$ cat config.mk
export PLATFORM = ihp-sg13g2
export DESIGN_NAME = seq_shifter
export DESIGN_NICKNAME = d
export VERILOG_FILES = /design/src/rtl/seq_shifter.sv
export SDC_FILE = /design/constraint.sdc
export NUM_CORES = 1
export LEC_CHECK = 0
export ABC_CLOCK_PERIOD_IN_PS = 1500
export BUFFER_PORTS_ARGS = -buffer_cell sg13g2_buf_2
export CAP_MARGIN = 20
export CORE_MARGIN = 20
export CORE_UTILIZATION = 58
export CTS_BUF_LIST = sg13g2_buf_8
export DETAILED_ROUTE_END_ITERATION = 8
export PLACE_DENSITY_LB_ADDON = 0.12
export SLEW_MARGIN = 5
export SYNTH_ARGS = -nofsm -noshare
export SYNTH_HDL_FRONTEND = slang
export SYNTH_SLANG_ARGS = --single-unit
$ cat constraint.sdc
create_clock -name clk -period 1.5 [get_ports clk]
set_clock_uncertainty 0.2 [all_clocks]
set_input_delay 0.3 -clock clk [delete_from_list [all_inputs] [get_ports clk]]
set_output_delay 0.3 -clock clk [all_outputs]
set_load 0.02 [all_outputs]
$ cat src/rtl/seq_shifter.sv
// Sequential shifter: applies one 1-bit shift/rotate step per clock to a captured operand.
// Latency: done is high in the cycle after edge k+amt, where edge k accepts start (amt=0 gives done one cycle after accept).
// Backpressure: busy is high from accept through the done cycle; start/x/amt/mode are ignored while busy, with no queuing.
//
// Ports:
//   clk   - sole clock, rising edge
//   rst_n - synchronous active-low reset
//   start - request, sampled only in IDLE
//   mode  - 000 hold, 001 SLL, 010 SRL, 011 SRA, 100 ROL, 101 ROR, 11x hold
//   amt   - number of 1-bit steps (0..N-1)
//   x     - operand loaded at accept
//   f     - working/result register
//   cout  - last bit shifted or rotated out
//   ove   - sticky signed overflow, SLL only
//   busy  - state != IDLE
//   done  - one-cycle completion pulse
module seq_shifter #(
    parameter int N  = 8,
    parameter int AW = 3
) (
    input  logic          clk,
    input  logic          rst_n,
    input  logic          start,
    input  logic [2:0]    mode,
    input  logic [AW-1:0] amt,
    input  logic [N-1:0]  x,
    output logic [N-1:0]  f,
    output logic          cout,
    output logic          ove,
    output logic          busy,
    output logic          done
);

    typedef enum logic [1:0] {
        IDLE  = 2'd0,
        SHIFT = 2'd1,
        DONE  = 2'd2
    } state_t;

    localparam logic [2:0] MODE_SLL = 3'b001;
    localparam logic [2:0] MODE_SRL = 3'b010;
    localparam logic [2:0] MODE_SRA = 3'b011;
    localparam logic [2:0] MODE_ROL = 3'b100;
    localparam logic [2:0] MODE_ROR = 3'b101;

    state_t          state;
    state_t          state_nxt;
    logic [AW-1:0]   cnt;
    logic [2:0]      mode_q;

    logic [N-1:0]    f_step;
    logic            cout_step;
    logic            ove_step;

    // State register.
    always_ff @(posedge clk) begin
        if (!rst_n) begin
            state <= IDLE;
        end else begin
            state <= state_nxt;
        end
    end

    // Next-state logic. cnt holds the steps still to perform, so the
    // step taken while cnt == 1 is the last one.
    always_comb begin
        state_nxt = state;
        case (state)
            IDLE: begin
                if (start) begin
                    state_nxt = (amt != '0) ? SHIFT : DONE;
                end
            end
            SHIFT: begin
                if (cnt == AW'(1)) begin
                    state_nxt = DONE;
                end
            end
            DONE:    state_nxt = IDLE;
            default: state_nxt = IDLE;
        endcase
    end

    // One 1-bit step of the latched operation. Hold and reserved modes
    // leave f and cout untouched while the step count still runs down.
    always_comb begin
        f_step    = f;
        cout_step = cout;
        ove_step  = 1'b0;
        case (mode_q)
            MODE_SLL: begin
                f_step    = {f[N-2:0], 1'b0};
                cout_step = f[N-1];
                // Sign bit changes on this step exactly when the top two bits differ.
                ove_step  = f[N-1] ^ f[N-2];
            end
            MODE_SRL: begin
                f_step    = {1'b0, f[N-1:1]};
                cout_step = f[0];
            end
            MODE_SRA: begin
                f_step    = {f[N-1], f[N-1:1]};
                cout_step = f[0];
            end
            MODE_ROL: begin
                f_step    = {f[N-2:0], f[N-1]};
                cout_step = f[N-1];
            end
            MODE_ROR: begin
                f_step    = {f[0], f[N-1:1]};
                cout_step = f[0];
            end
            default: begin
                f_step    = f;
                cout_step = cout;
            end
        endcase
    end

    // Datapath: loads on accept, steps in SHIFT, holds everywhere else.
    always_ff @(posedge clk) begin
        if (!rst_n) begin
            f      <= '0;
            cnt    <= '0;
            cout   <= 1'b0;
            ove    <= 1'b0;
            mode_q <= 3'b000;
        end else begin
            case (state)
                IDLE: begin
                    if (start) begin
                        f      <= x;
                        cnt    <= amt;
                        mode_q <= mode;
                        cout   <= 1'b0;
                        ove    <= 1'b0;
                    end
                end
                SHIFT: begin
                    f    <= f_step;
                    cout <= cout_step;
                    ove  <= ove | ove_step;
                    cnt  <= cnt - AW'(1);
                end
                default: begin
                end
            endcase
        end
    end

    assign busy = (state != IDLE);
    assign done = (state == DONE);

endmodule

==> results of run 1 <==
-- Yosys cell counts, types with 3 or more instances --
| library cell | number |
|---|---|
| nand3_1 | 4 |
| nor2_1 | 7 |
| mux2_2 | 6 |
| nor3_1 | 3 |
| dfrbpq_1 | 18 |
| mux2_1 | 5 |
| a21oi_1 | 13 |
| nand4_1 | 3 |
| o21ai_1 | 16 |
| a221oi_1 | 9 |
| inv_1 | 11 |
| nand2b_1 | 6 |
| nand2_1 | 9 |
| a21o_1 | 10 |
| a22oi_1 | 7 |
| buf_16 | 3 |
| buf_4 | 5 |
| nor2b_1 | 6 |
-- worst min path at each step --
stage	slack (ns)	to	start
after floorplan	0.08	cnt[2]$_SDFFE_PN0P_	cnt[2]$_SDFFE_PN0P_
after global placement	0.1	cnt[2]$_SDFFE_PN0P_	cnt[2]$_SDFFE_PN0P_
after detailed placement	0.11	cout$_SDFFE_PN0P_	cout$_SDFFE_PN0P_
after CTS	0.12	cnt[2]$_SDFFE_PN0P_	cnt[2]$_SDFFE_PN0P_
after global routing	0.14	mode_q[0]$_SDFFE_PN0P_	mode[0]
final	0.12	cout$_SDFFE_PN0P_	cout$_SDFFE_PN0P_
-- cell type report --
class	instances	area, um2
flip-flops and latches	18	881.8
clock buffers	5	117.9
fillers	198	1083
clock inverters	2	10.89
inverters	13	74.39
repair buffers	42	359.3
tie cells	18	130.6
multi-input cells	120	1319
-- cell families (layout without fill, tap and decap cells) --
kind of cell    after synthesis  count (layout)  share of synthesized area [%]
compound gates               55              55                          23.51
simple gates                 52              52                          19.02
buf+inv                      25              62                          13.01
flops                        18              18                          34.74
mux                          11              11                          8.293
xor+xnor                      2               2                          1.144
other cells                   1              18                         0.2859
-- sequential cells by signal, indices dropped and copies added, names as in the netlist --
name    flops
cout        1
ove         1
cnt         3
mode_q      3
state       2
f           8
-- worst register-to-register path, stage delays in order, from the launching register on --
cell and delay (ns):
dfrbpq_1 0.22, buf_1 0.20, nand2_2 0.16, mux2_1 0.16, a21o_1 0.12, a221oi_1 0.13
-- layer usage --
| metal | vias to the layer above | global-route usage [%] | part of all wire, % |
|---|---|---|---|
| Metal1 | 690 | - | - |
| Metal2 | 601 | 18.16 | 53 |
| Metal3 | 57 | 10.14 | 42 |
| Metal4 | 2 | 0.2651 | 5.2 |
| Metal5 | - | 0 | 0.23 |
-- power by group --
group          internal [mW]  switching, mW
sequential             0.714         0.0387
clock                  0.249          0.136
combinational          0.131          0.161
total                   1.09          0.335
-- stage by stage --
stage | worst slack [ns] | std cells | instance area [um2] | utilization, % | hold slack [ns]
floorplan | 0.3495 | 181 | 2662 | - | 0.07937
global placement | 0.1659 | 211 | 2765 | 69.53 | 0.09990
detailed placement | 0.1212 | 211 | 2765 | 69.53 | 0.1056
CTS | 0.1579 | 218 | 2894 | 72.76 | 0.1229
global route | 0.06370 | 218 | 2894 | 72.76 | 0.1396
finish | 0.1553 | 218 | 2894 | 72.76 | 0.1198
==> results.sh, run 1 <==
export IMPL_fin_tns_setup_ns=0
export IMPL_area_delta_synth_final_pct=14.01
export IMPL_drc=0
export IMPL_final_common_cell="buf_2"
export IMPL_clkSlewWorstSetupHoldPaths_ns=0.02
export IMPL_vias_per_cell=6.193
export IMPL_grt_max_degree=9
export IMPL_cpPeakStageDelay_ns=0.22
export IMPL_grt_overflow=0
export IMPL_max_slew_worst_pin_slew_ns=0.2108
export IMPL_critPathBufInv=1
export IMPL_hpwl_mm=4.050
export IMPL_ys_warn_count=1
export IMPL_synth_area_um2=2538
export IMPL_post_cts_setup_buffers=0
export IMPL_yosysTopAreaCell="dfrbpq_1"
export IMPL_fin_crit_sh_pct=89.65
export IMPL_cts_resized=0
export IMPL_hold_buffers=0
export IMPL_fmax_ghz=0.7436
export IMPL_fanout_violations=0
export IMPL_antenna_cells=0
export IMPL_crit_type="reg2reg"
export IMPL_clockBufferDepth=2
export IMPL_vias=1350
export IMPL_coreArea_um2=3977
export IMPL_critical_path_max_fanout=8
export IMPL_cts_htree_levels=2
export IMPL_cts_sinks=18
export IMPL_numCtsBuffers=5
export IMPL_grt_usage_pct=6.867
export IMPL_wire_per_inst_um=23.53
export IMPL_slew_violations=0
export IMPL_ys_seq_area_share_pct=34.74
export IMPL_r2r_start="mode_q[0]$_SDFFE_PN0P_"
export IMPL_ys_seq_elements=18
export IMPL_cp_required_ns=1.29
export IMPL_grt_pass1_wl_mm=8.366
export IMPL_rows=16
export IMPL_ff2ff_setup_slack_ns=0.16
export IMPL_fin_crit_ns=1.345
export IMPL_reg2reg_to="f[3]$_SDFFE_PN0P_"
export IMPL_hp_class="reg2reg"
export IMPL_wl_metal4_um=269
export IMPL_arrival_ns=1.14
export IMPL_cpMaxStageDelayCell="dfrbpq_1"
export IMPL_cp_num_cells=5
export IMPL_crit_end="f[3]$_SDFFE_PN0P_"
export IMPL_drv_cap=0
export IMPL_leakagePower_nw=83.89
export IMPL_start_util_pct=63.82
export IMPL_grt_pass1_vias=1348
export IMPL_critical_path_top_delay_family="compound AO/OA/AOI/OAI gates"
export IMPL_routed_wl_mm=5.129
export IMPL_final_nets=235
export IMPL_totalPowerFinal_mw=1.430
export IMPL_wl_metal3_mm=2.151
export IMPL_ir_worst_vdd_mv=3.584
export IMPL_cts_tree="built"
export IMPL_final_antenna_net_count=0
export IMPL_synth_top_cells_by_area="dfrbpq_1 (35%), o21ai_1 (5.7%), buf_16 (5.4%), a221oi_1 (5.1%), a21o_1 (5.0%)"
export IMPL_relSlewSlack_pct=91.59
export IMPL_dieHeight_um=106.2
export IMPL_critPathLaunchType="flop"
export IMPL_cp_startpoint="mode_q[0]$_SDFFE_PN0P_"
export IMPL_grt_antenna_before_repair=0
export IMPL_metal2_length_mm=2.696
export IMPL_clock_latency_ns=0.14
export IMPL_rr_worst_depth=5
export IMPL_hold_path_depth=2
export IMPL_io_pins=29
export IMPL_endpoint_kind="flop"
export IMPL_die_area_um2=11270
export IMPL_hold_viol=0
export IMPL_yosysUniqueCellTypes=33
export IMPL_cp_cell_sequence="buf_1 -> nand2_2 -> mux2_1 -> a21o_1 -> a221oi_1"
export IMPL_status="finished clean"
export IMPL_numPortBuffers=28
export IMPL_drive_gt1_share_pct=22.02
export IMPL_dr_pass1_iters=4
export IMPL_taps=0
export IMPL_setup_violations=0
export IMPL_power_density_nw_per_um2=494.0
export IMPL_cts_root_buf="buf_8"
export IMPL_grt_setup_unrepaired="false"
export IMPL_synth_top_area_share_pct=34.74
export IMPL_drt_first_iter_violations=78
export IMPL_synthFlopType="dfrbpq_1"
export IMPL_synth_cells=164
export IMPL_place_congestion=0.5098
export IMPL_final_cell_mix="buf_2 (30), dfrbpq_1 (18), tiehi (18)"
export IMPL_avgSynthCellArea_um2=15.48
export IMPL_die_w_um=106.2
No activity file was read; power rests on OpenSTA's default activity.
==> inputs of run 2 (changes only) <==
- ABC_AREA: not set -> 1
- ABC_CLOCK_PERIOD_IN_PS: 1500 -> not set
- CORE_AREA: not set -> 20 20 83 86
- CORE_MARGIN: 20 -> not set
- CORE_UTILIZATION: 58 -> not set
- DIE_AREA: not set -> 0 0 103 106
==> results.sh, run 2 <==
export IMPL_status="finished clean"
export IMPL_synthMuxAreaShare_pct=0
export IMPL_reg2reg_to="cnt[1]$_SDFFE_PN0P_"
export IMPL_ys_warn_count=1
export IMPL_cts_sinks=18
export IMPL_routed_wl_mm=3.909
export IMPL_taps=0
export IMPL_slew_violations=0
export IMPL_yosysTopAreaCell="dfrbpq_1"
export IMPL_stdcell_count=203
export IMPL_io_pins=29
export IMPL_hold_viol=0
export IMPL_drt_first_iter_violations=49
export IMPL_synth_compound_area_share_pct=23.94
export IMPL_critical_path_top_delay_family="simple AND/OR/NAND/NOR gates"
export IMPL_rr_worst_depth=8
export IMPL_clockBufferDepth=2
export IMPL_cp_required_ns=1.31
export IMPL_cts_htree_levels=2
export IMPL_crit_type="reg2reg"
export IMPL_leakagePower_nw=92.14
export IMPL_synthFlopType="dfrbpq_1"
export IMPL_synth_cells=150
export IMPL_max_slew_worst_pin_slew_ns=0.3174
export IMPL_relSlewSlack_pct=87.34
export IMPL_rows=16
export IMPL_grt_pass1_wl_mm=6.516
export IMPL_dieHeight_um=106
export IMPL_yosysUniqueCellTypes=21
export IMPL_synthXorXnorAreaFrac_pct=0.7227
export IMPL_vias_per_cell=5.389
export IMPL_grt_overflow=0
export IMPL_utilization_pct=66.06
export IMPL_fanout_violations=0
export IMPL_totalPowerFinal_mw=1.390
export IMPL_start_util_pct=53.22
export IMPL_synth_comb_area_leader="compound AO/OA/AOI/OAI gates"
export IMPL_clock_latency_ns=0.14
export IMPL_vias=1094
export IMPL_dp_cells=196
export IMPL_p_int_mw=1.064
export IMPL_final_nets=220
export IMPL_seqPwrFrac_pct=54.8
export IMPL_numCtsBuffers=5
export IMPL_largest_reg_flops=8
export IMPL_ys_seq_area_share_pct=43.90
export IMPL_die_w_um=103
export IMPL_ir_worst_vdd_mv=4.883
export IMPL_cpPeakStageDelay_ns=0.26
export IMPL_crit_end="cnt[1]$_SDFFE_PN0P_"
export IMPL_fin_tns_setup_ns=0
export IMPL_critPathLaunchType="flop"
export IMPL_wire_per_inst_um=19.26
export IMPL_numPortBuffers=28
export IMPL_clockPowerShare_pct=27.3
export IMPL_grt_max_degree=9
export IMPL_drc=0
export IMPL_synth_most_common_cell="a21oi_1"
export IMPL_avgSynthCellArea_um2=13.39
export IMPL_place_congestion=0.4863
export IMPL_cts_root_buf="buf_8"
export IMPL_drv_cap=0
export IMPL_grt_pass1_vias=1112
export IMPL_arrival_ns=1.14
export IMPL_final_cell_mix="a21oi_1 (32), buf_2 (28), o21ai_1 (21)"
export IMPL_fmax_ghz=0.7553
export IMPL_crit_top_cell="nor2_1"
export IMPL_hp_class="reg2reg"
export IMPL_area_delta_synth_final_pct=24.12
export IMPL_dr_pass1_iters=4
export IMPL_ff2ff_setup_slack_ns=0.18
export IMPL_grt_antenna_before_repair=0
export IMPL_cpMaxStageDelayCell="dfrbpq_1"
export IMPL_grt_setup_unrepaired="false"
export IMPL_hpwl_mm=3.185
export IMPL_cp_startpoint="state[0]$_SDFFE_PN0P_"
export IMPL_swShare_pct=23.45
export IMPL_fin_crit_ns=1.324
export IMPL_power_density_nw_per_um2=557.7
export IMPL_synth_area_um2=2009
export IMPL_top_register="f"
export IMPL_critPathBufInv=2
export IMPL_antenna_cells=0
export IMPL_die_area_um2=10920
export IMPL_yosys_area_share_simple_pct=21.23
export IMPL_setup_violations=0
export IMPL_cts_tree="built"
export IMPL_grt_usage_pct=5.520
export IMPL_endpoint_kind="flop"
export IMPL_synth_top_cells_by_area="dfrbpq_1 (44%), a21oi_1 (14%), o21ai_1 (9.5%), nand2_1 (6.5%), inv_1 (4.9%)"
export IMPL_synth_top_area_share_pct=43.90
export IMPL_final_common_cell="a21oi_1"
export IMPL_final_antenna_net_count=0
export IMPL_critical_path_max_fanout=8
export IMPL_synthTopCellsByCount="a21oi_1 (32), o21ai_1 (21), dfrbpq_1 (18), inv_1 (18), nand2_1 (18)"
export IMPL_p_comb_share_pct=17.9
export IMPL_largestRegisters="f: 8 flops, cnt: 3 flops, mode_q: 3 flops"
export IMPL_cp_num_cells=8
export IMPL_p_switching_mw=0.3261
export IMPL_n_fill_cell=202
export IMPL_coreArea_um2=3774
export IMPL_drive_gt1_share_pct=19.70
export IMPL_ys_seq_elements=18
export IMPL_r2r_start="state[0]$_SDFFE_PN0P_"
export IMPL_fin_crit_sh_pct=88.26
export IMPL_clkSlewWorstSetupHoldPaths_ns=0.02
export IMPL_cp_cell_sequence="inv_4 -> nor2_1 -> inv_2 -> nor2_1 -> nand2_1 -> nand3_1 -> o21ai_1 -> a21oi_1"
-- run 2: routing by layer --
| metal | track usage, % | part of all wire (%) | wire [um] |
|---|---|---|---|
| Metal3 | 8.789 | 46 | 1789 |
| Metal4 | 0.04598 | 3.2 | 125 |
| Metal2 | 14.02 | 51 | 1995 |
| Metal5 | 0 | 0 | 0 |
-- run 2: worst register-to-register path, delay by kind of cell, from the launching register on --
| family | cells | stage delay, ns |
|---|---|---|
| buf+inv | 2 | 0.17 |
| flops | 1 | 0.26 |
| simple gates | 4 | 0.43 |
| compound gates | 2 | 0.13 |
-- run 2: area by class of cell --
type | instances | area, um2 | share of cell area, %
clock buffer | 5 | 117.9 | 4.731
clock inverter | 2 | 10.89 | 0.4367
inverter | 21 | 132.5 | 5.313
multi-input combinational | 105 | 921.7 | 36.97
sequential | 18 | 881.8 | 35.37
tie | 18 | 130.6 | 5.240
timing repair buffer | 34 | 297.6 | 11.94
-- run 2: how the worst min path moves through the flow --
stage / depth (start not counted) / startpoint / end / slack, ns
after floorplan: 2 / mode_q[0]$_SDFFE_PN0P_ / mode_q[0]$_SDFFE_PN0P_ / 0.1
after detailed placement: 2 / ove$_SDFFE_PN0P_ / ove$_SDFFE_PN0P_ / 0.09
after CTS: 2 / ove$_SDFFE_PN0P_ / ove$_SDFFE_PN0P_ / 0.1
final: 2 / ove$_SDFFE_PN0P_ / ove$_SDFFE_PN0P_ / 0.1
after global routing: 2 / ove$_SDFFE_PN0P_ / ove$_SDFFE_PN0P_ / 0.13
after global placement: 2 / ove$_SDFFE_PN0P_ / ove$_SDFFE_PN0P_ / 0.09
-- run 2: what timing repair did --
item	4_1_cts	5_1_grt
setup endpoints to repair	0	1
setup buffers	0	0
hold buffers	0	0
resized for setup	0	1
-- run 2: logic make-up (layout without fill, tap and decap cells) --
group | after synthesis | after routing
compound gates | 53 | 53
xor+xnor | 1 | 1
buf+inv | 26 | 62
flops | 18 | 18
other cells | 1 | 18
simple gates | 51 | 51
-- run 2: per-stage QoR --
step                cell area [um2]  hold WS [ns]  setup WS [ns]
global placement               2362       0.09263         0.1922
floorplan                      2132       0.09649         0.3357
finish                         2493       0.09538         0.1760
global route                   2493        0.1288        0.05156
CTS                            2491       0.09958         0.1496
detailed placement             2362       0.09378         0.1596
-- run 2: power by group through the flow --
stage,Sequential (mW),Combinational [mW],Clock (mW)
final,0.762,0.249,0.379
after global routing,0.769,0.281,0.407
after detailed placement,0.768,0.248,0
after CTS,0.763,0.249,0.388
after floorplan,0.776,0.159,0
after global placement,0.765,0.242,0
==> inputs of run 3 (changes only) <==
- CTS_BUF_LIST: sg13g2_buf_8 -> not set
==> results.sh, run 3 (same netlist as run 2, synthesis figures left out) <==
export IMPL_final_nets=220
export IMPL_numCtsBuffers=5
export IMPL_area_delta_synth_final_pct=20.51
export IMPL_critPathBufInv=2
export IMPL_vias_per_cell=5.424
export IMPL_dieHeight_um=106
export IMPL_numPortBuffers=28
export IMPL_status="finished clean"
export IMPL_wire_per_inst_um=19.36
export IMPL_rr_worst_depth=8
export IMPL_hold_path_depth=3
export IMPL_antenna_cells=0
export IMPL_grt_pass1_vias=1106
export IMPL_hold_viol=0
export IMPL_rows=16
export IMPL_wl_metal4_um=143
export IMPL_arrival_ns=1.21
export IMPL_hold_end="f[3]$_SDFFE_PN0P_"
export IMPL_grt_max_degree=9
export IMPL_n_fill_cell=213
export IMPL_multi_input_area_um2=921.7
export IMPL_power_density_nw_per_um2=490.1
export IMPL_top_register="f"
export IMPL_fin_crit_sh_pct=88.96
export IMPL_grt_pass1_wl_mm=6.494
export IMPL_cp_required_ns=1.37
export IMPL_setup_violations=0
export IMPL_die_area_um2=10920
export IMPL_fanout_violations=0
export IMPL_fmax_ghz=0.7494
export IMPL_utilization_pct=64.13
export IMPL_cp_cell_sequence="inv_4 -> nor2_1 -> inv_2 -> nor2_1 -> nand2_1 -> nand3_1 -> o21ai_1 -> a21oi_1"
export IMPL_r2r_start="state[0]$_SDFFE_PN0P_"
export IMPL_grt_antenna_before_repair=0
export IMPL_leakagePower_nw=93.15
export IMPL_ff2ff_setup_slack_ns=0.17
export IMPL_fin_tns_setup_ns=0
export IMPL_post_cts_setup_buffers=0
export IMPL_drv_cap=0
export IMPL_grt_usage_pct=5.481
export IMPL_crit_top_cell="nor2_1"
export IMPL_vias=1101
export IMPL_final_cell_mix="buf_2 (33), a21oi_1 (32), o21ai_1 (21)"
export IMPL_cts_root_buf="buf_2"
export IMPL_cpPeakStageDelay_ns=0.27
export IMPL_relSlewSlack_pct=87.44
export IMPL_ir_worst_vdd_mv=4.851
export IMPL_clock_latency_ns=0.20
export IMPL_whs_ns=0.09777
export IMPL_hold_buffers=0
export IMPL_wl_metal3_mm=1.759
export IMPL_final_antenna_net_count=0
export IMPL_cts_resized=0
export IMPL_stdcell_count=203
export IMPL_largestRegisters="f: 8 flops, cnt: 3 flops, mode_q: 3 flops"
export IMPL_reg2reg_to="cnt[1]$_SDFFE_PN0P_"
export IMPL_place_congestion=0.4863
export IMPL_ff_latch_area_um2=881.8
export IMPL_cts_sinks=18
export IMPL_io_pins=29
export IMPL_start_util_pct=53.22
export IMPL_cts_htree_levels=2
export IMPL_grt_setup_unrepaired="false"
export IMPL_grt_overflow=0
export IMPL_drt_first_iter_violations=65
export IMPL_clkSlewWorstSetupHoldPaths_ns=0.06
export IMPL_place_ws_ns=0.1596
export IMPL_coreArea_um2=3774
export IMPL_routed_wl_mm=3.931
export IMPL_taps=0
export IMPL_holdCritStartpoint="x[3]"
export IMPL_drc=0
export IMPL_drive_gt1_share_pct=19.70
export IMPL_max_slew_worst_pin_slew_ns=0.3149
export IMPL_die_w_um=103
export IMPL_critical_path_max_fanout=8
export IMPL_final_common_cell="buf_2"
export IMPL_crit_type="reg2reg"
export IMPL_setup_slack_ns=0.1656
export IMPL_cts_tree="built"
export IMPL_critPathLaunchType="flop"
export IMPL_slew_violations=0
export IMPL_critical_path_top_delay_family="simple AND/OR/NAND/NOR gates"
export IMPL_hp_class="in2reg"
export IMPL_fin_crit_ns=1.334
export IMPL_dp_cells=196
export IMPL_hpwl_mm=3.185
export IMPL_endpoint_kind="flop"
export IMPL_metal2_length_mm=2.028
export IMPL_dr_pass1_iters=4
export IMPL_clockBufferDepth=2
export IMPL_largest_reg_flops=8
export IMPL_cpMaxStageDelayCell="dfrbpq_1"
[run 3: cell types whose count changed in the layout (fill, tap and decap cells not counted)]
cell	before	now
buf_2	28	33
buf_8	5	0
[run 3: through the flow]
stage,cell area [um2],total power [mW]
after floorplan,2132,0.9356
after global placement,2362,1.007
after detailed placement,2362,1.015
after CTS,2419,1.192
after global routing,2420,1.247
final,2420,1.186
[run 3: where the power goes]
group	internal [mW]	switching [mW]
Sequential	0.718	0.0390
Combinational	0.0921	0.157
Clock	0.0702	0.110
Total	0.880	0.306
[run 3: worst register-to-register path: stages (launching register included)]
cell	delay (ns)
dfrbpq_1	0.27
inv_4	0.05
nor2_1	0.15
inv_2	0.12
nor2_1	0.12
nand2_1	0.10
nand3_1	0.06
o21ai_1	0.06
a21oi_1	0.07
[run 3: cell type report]
type	instances	area share, %
clock buffer	5	1.874
clock inverter	2	0.4498
inverter	21	5.472
multi-input combinational	105	38.08
sequential	18	36.43
tie	18	5.397
timing repair buffer	34	12.29
[run 3: how the worst max path moves through the flow]
| stage | cells after the start | start | endpoint |
|---|---|---|---|
| CTS | 8 | state[0]$_SDFFE_PN0P_ | cnt[1]$_SDFFE_PN0P_ |
| detailed placement | 8 | state[0]$_SDFFE_PN0P_ | cnt[1]$_SDFFE_PN0P_ |
| global route | 8 | state[0]$_SDFFE_PN0P_ | cnt[1]$_SDFFE_PN0P_ |
| global placement | 6 | start | cout$_SDFFE_PN0P_ |
| finish | 8 | state[0]$_SDFFE_PN0P_ | cnt[1]$_SDFFE_PN0P_ |
| floorplan | 5 | start | f[6]$_SDFFE_PN0P_ |
[run 3: routing by layer]
layer | global-route usage [%] | part of all wire (%)
Metal2 | 14.57 | 52
Metal3 | 8.295 | 45
Metal4 | 0 | 3.6
Metal5 | 0 | 0
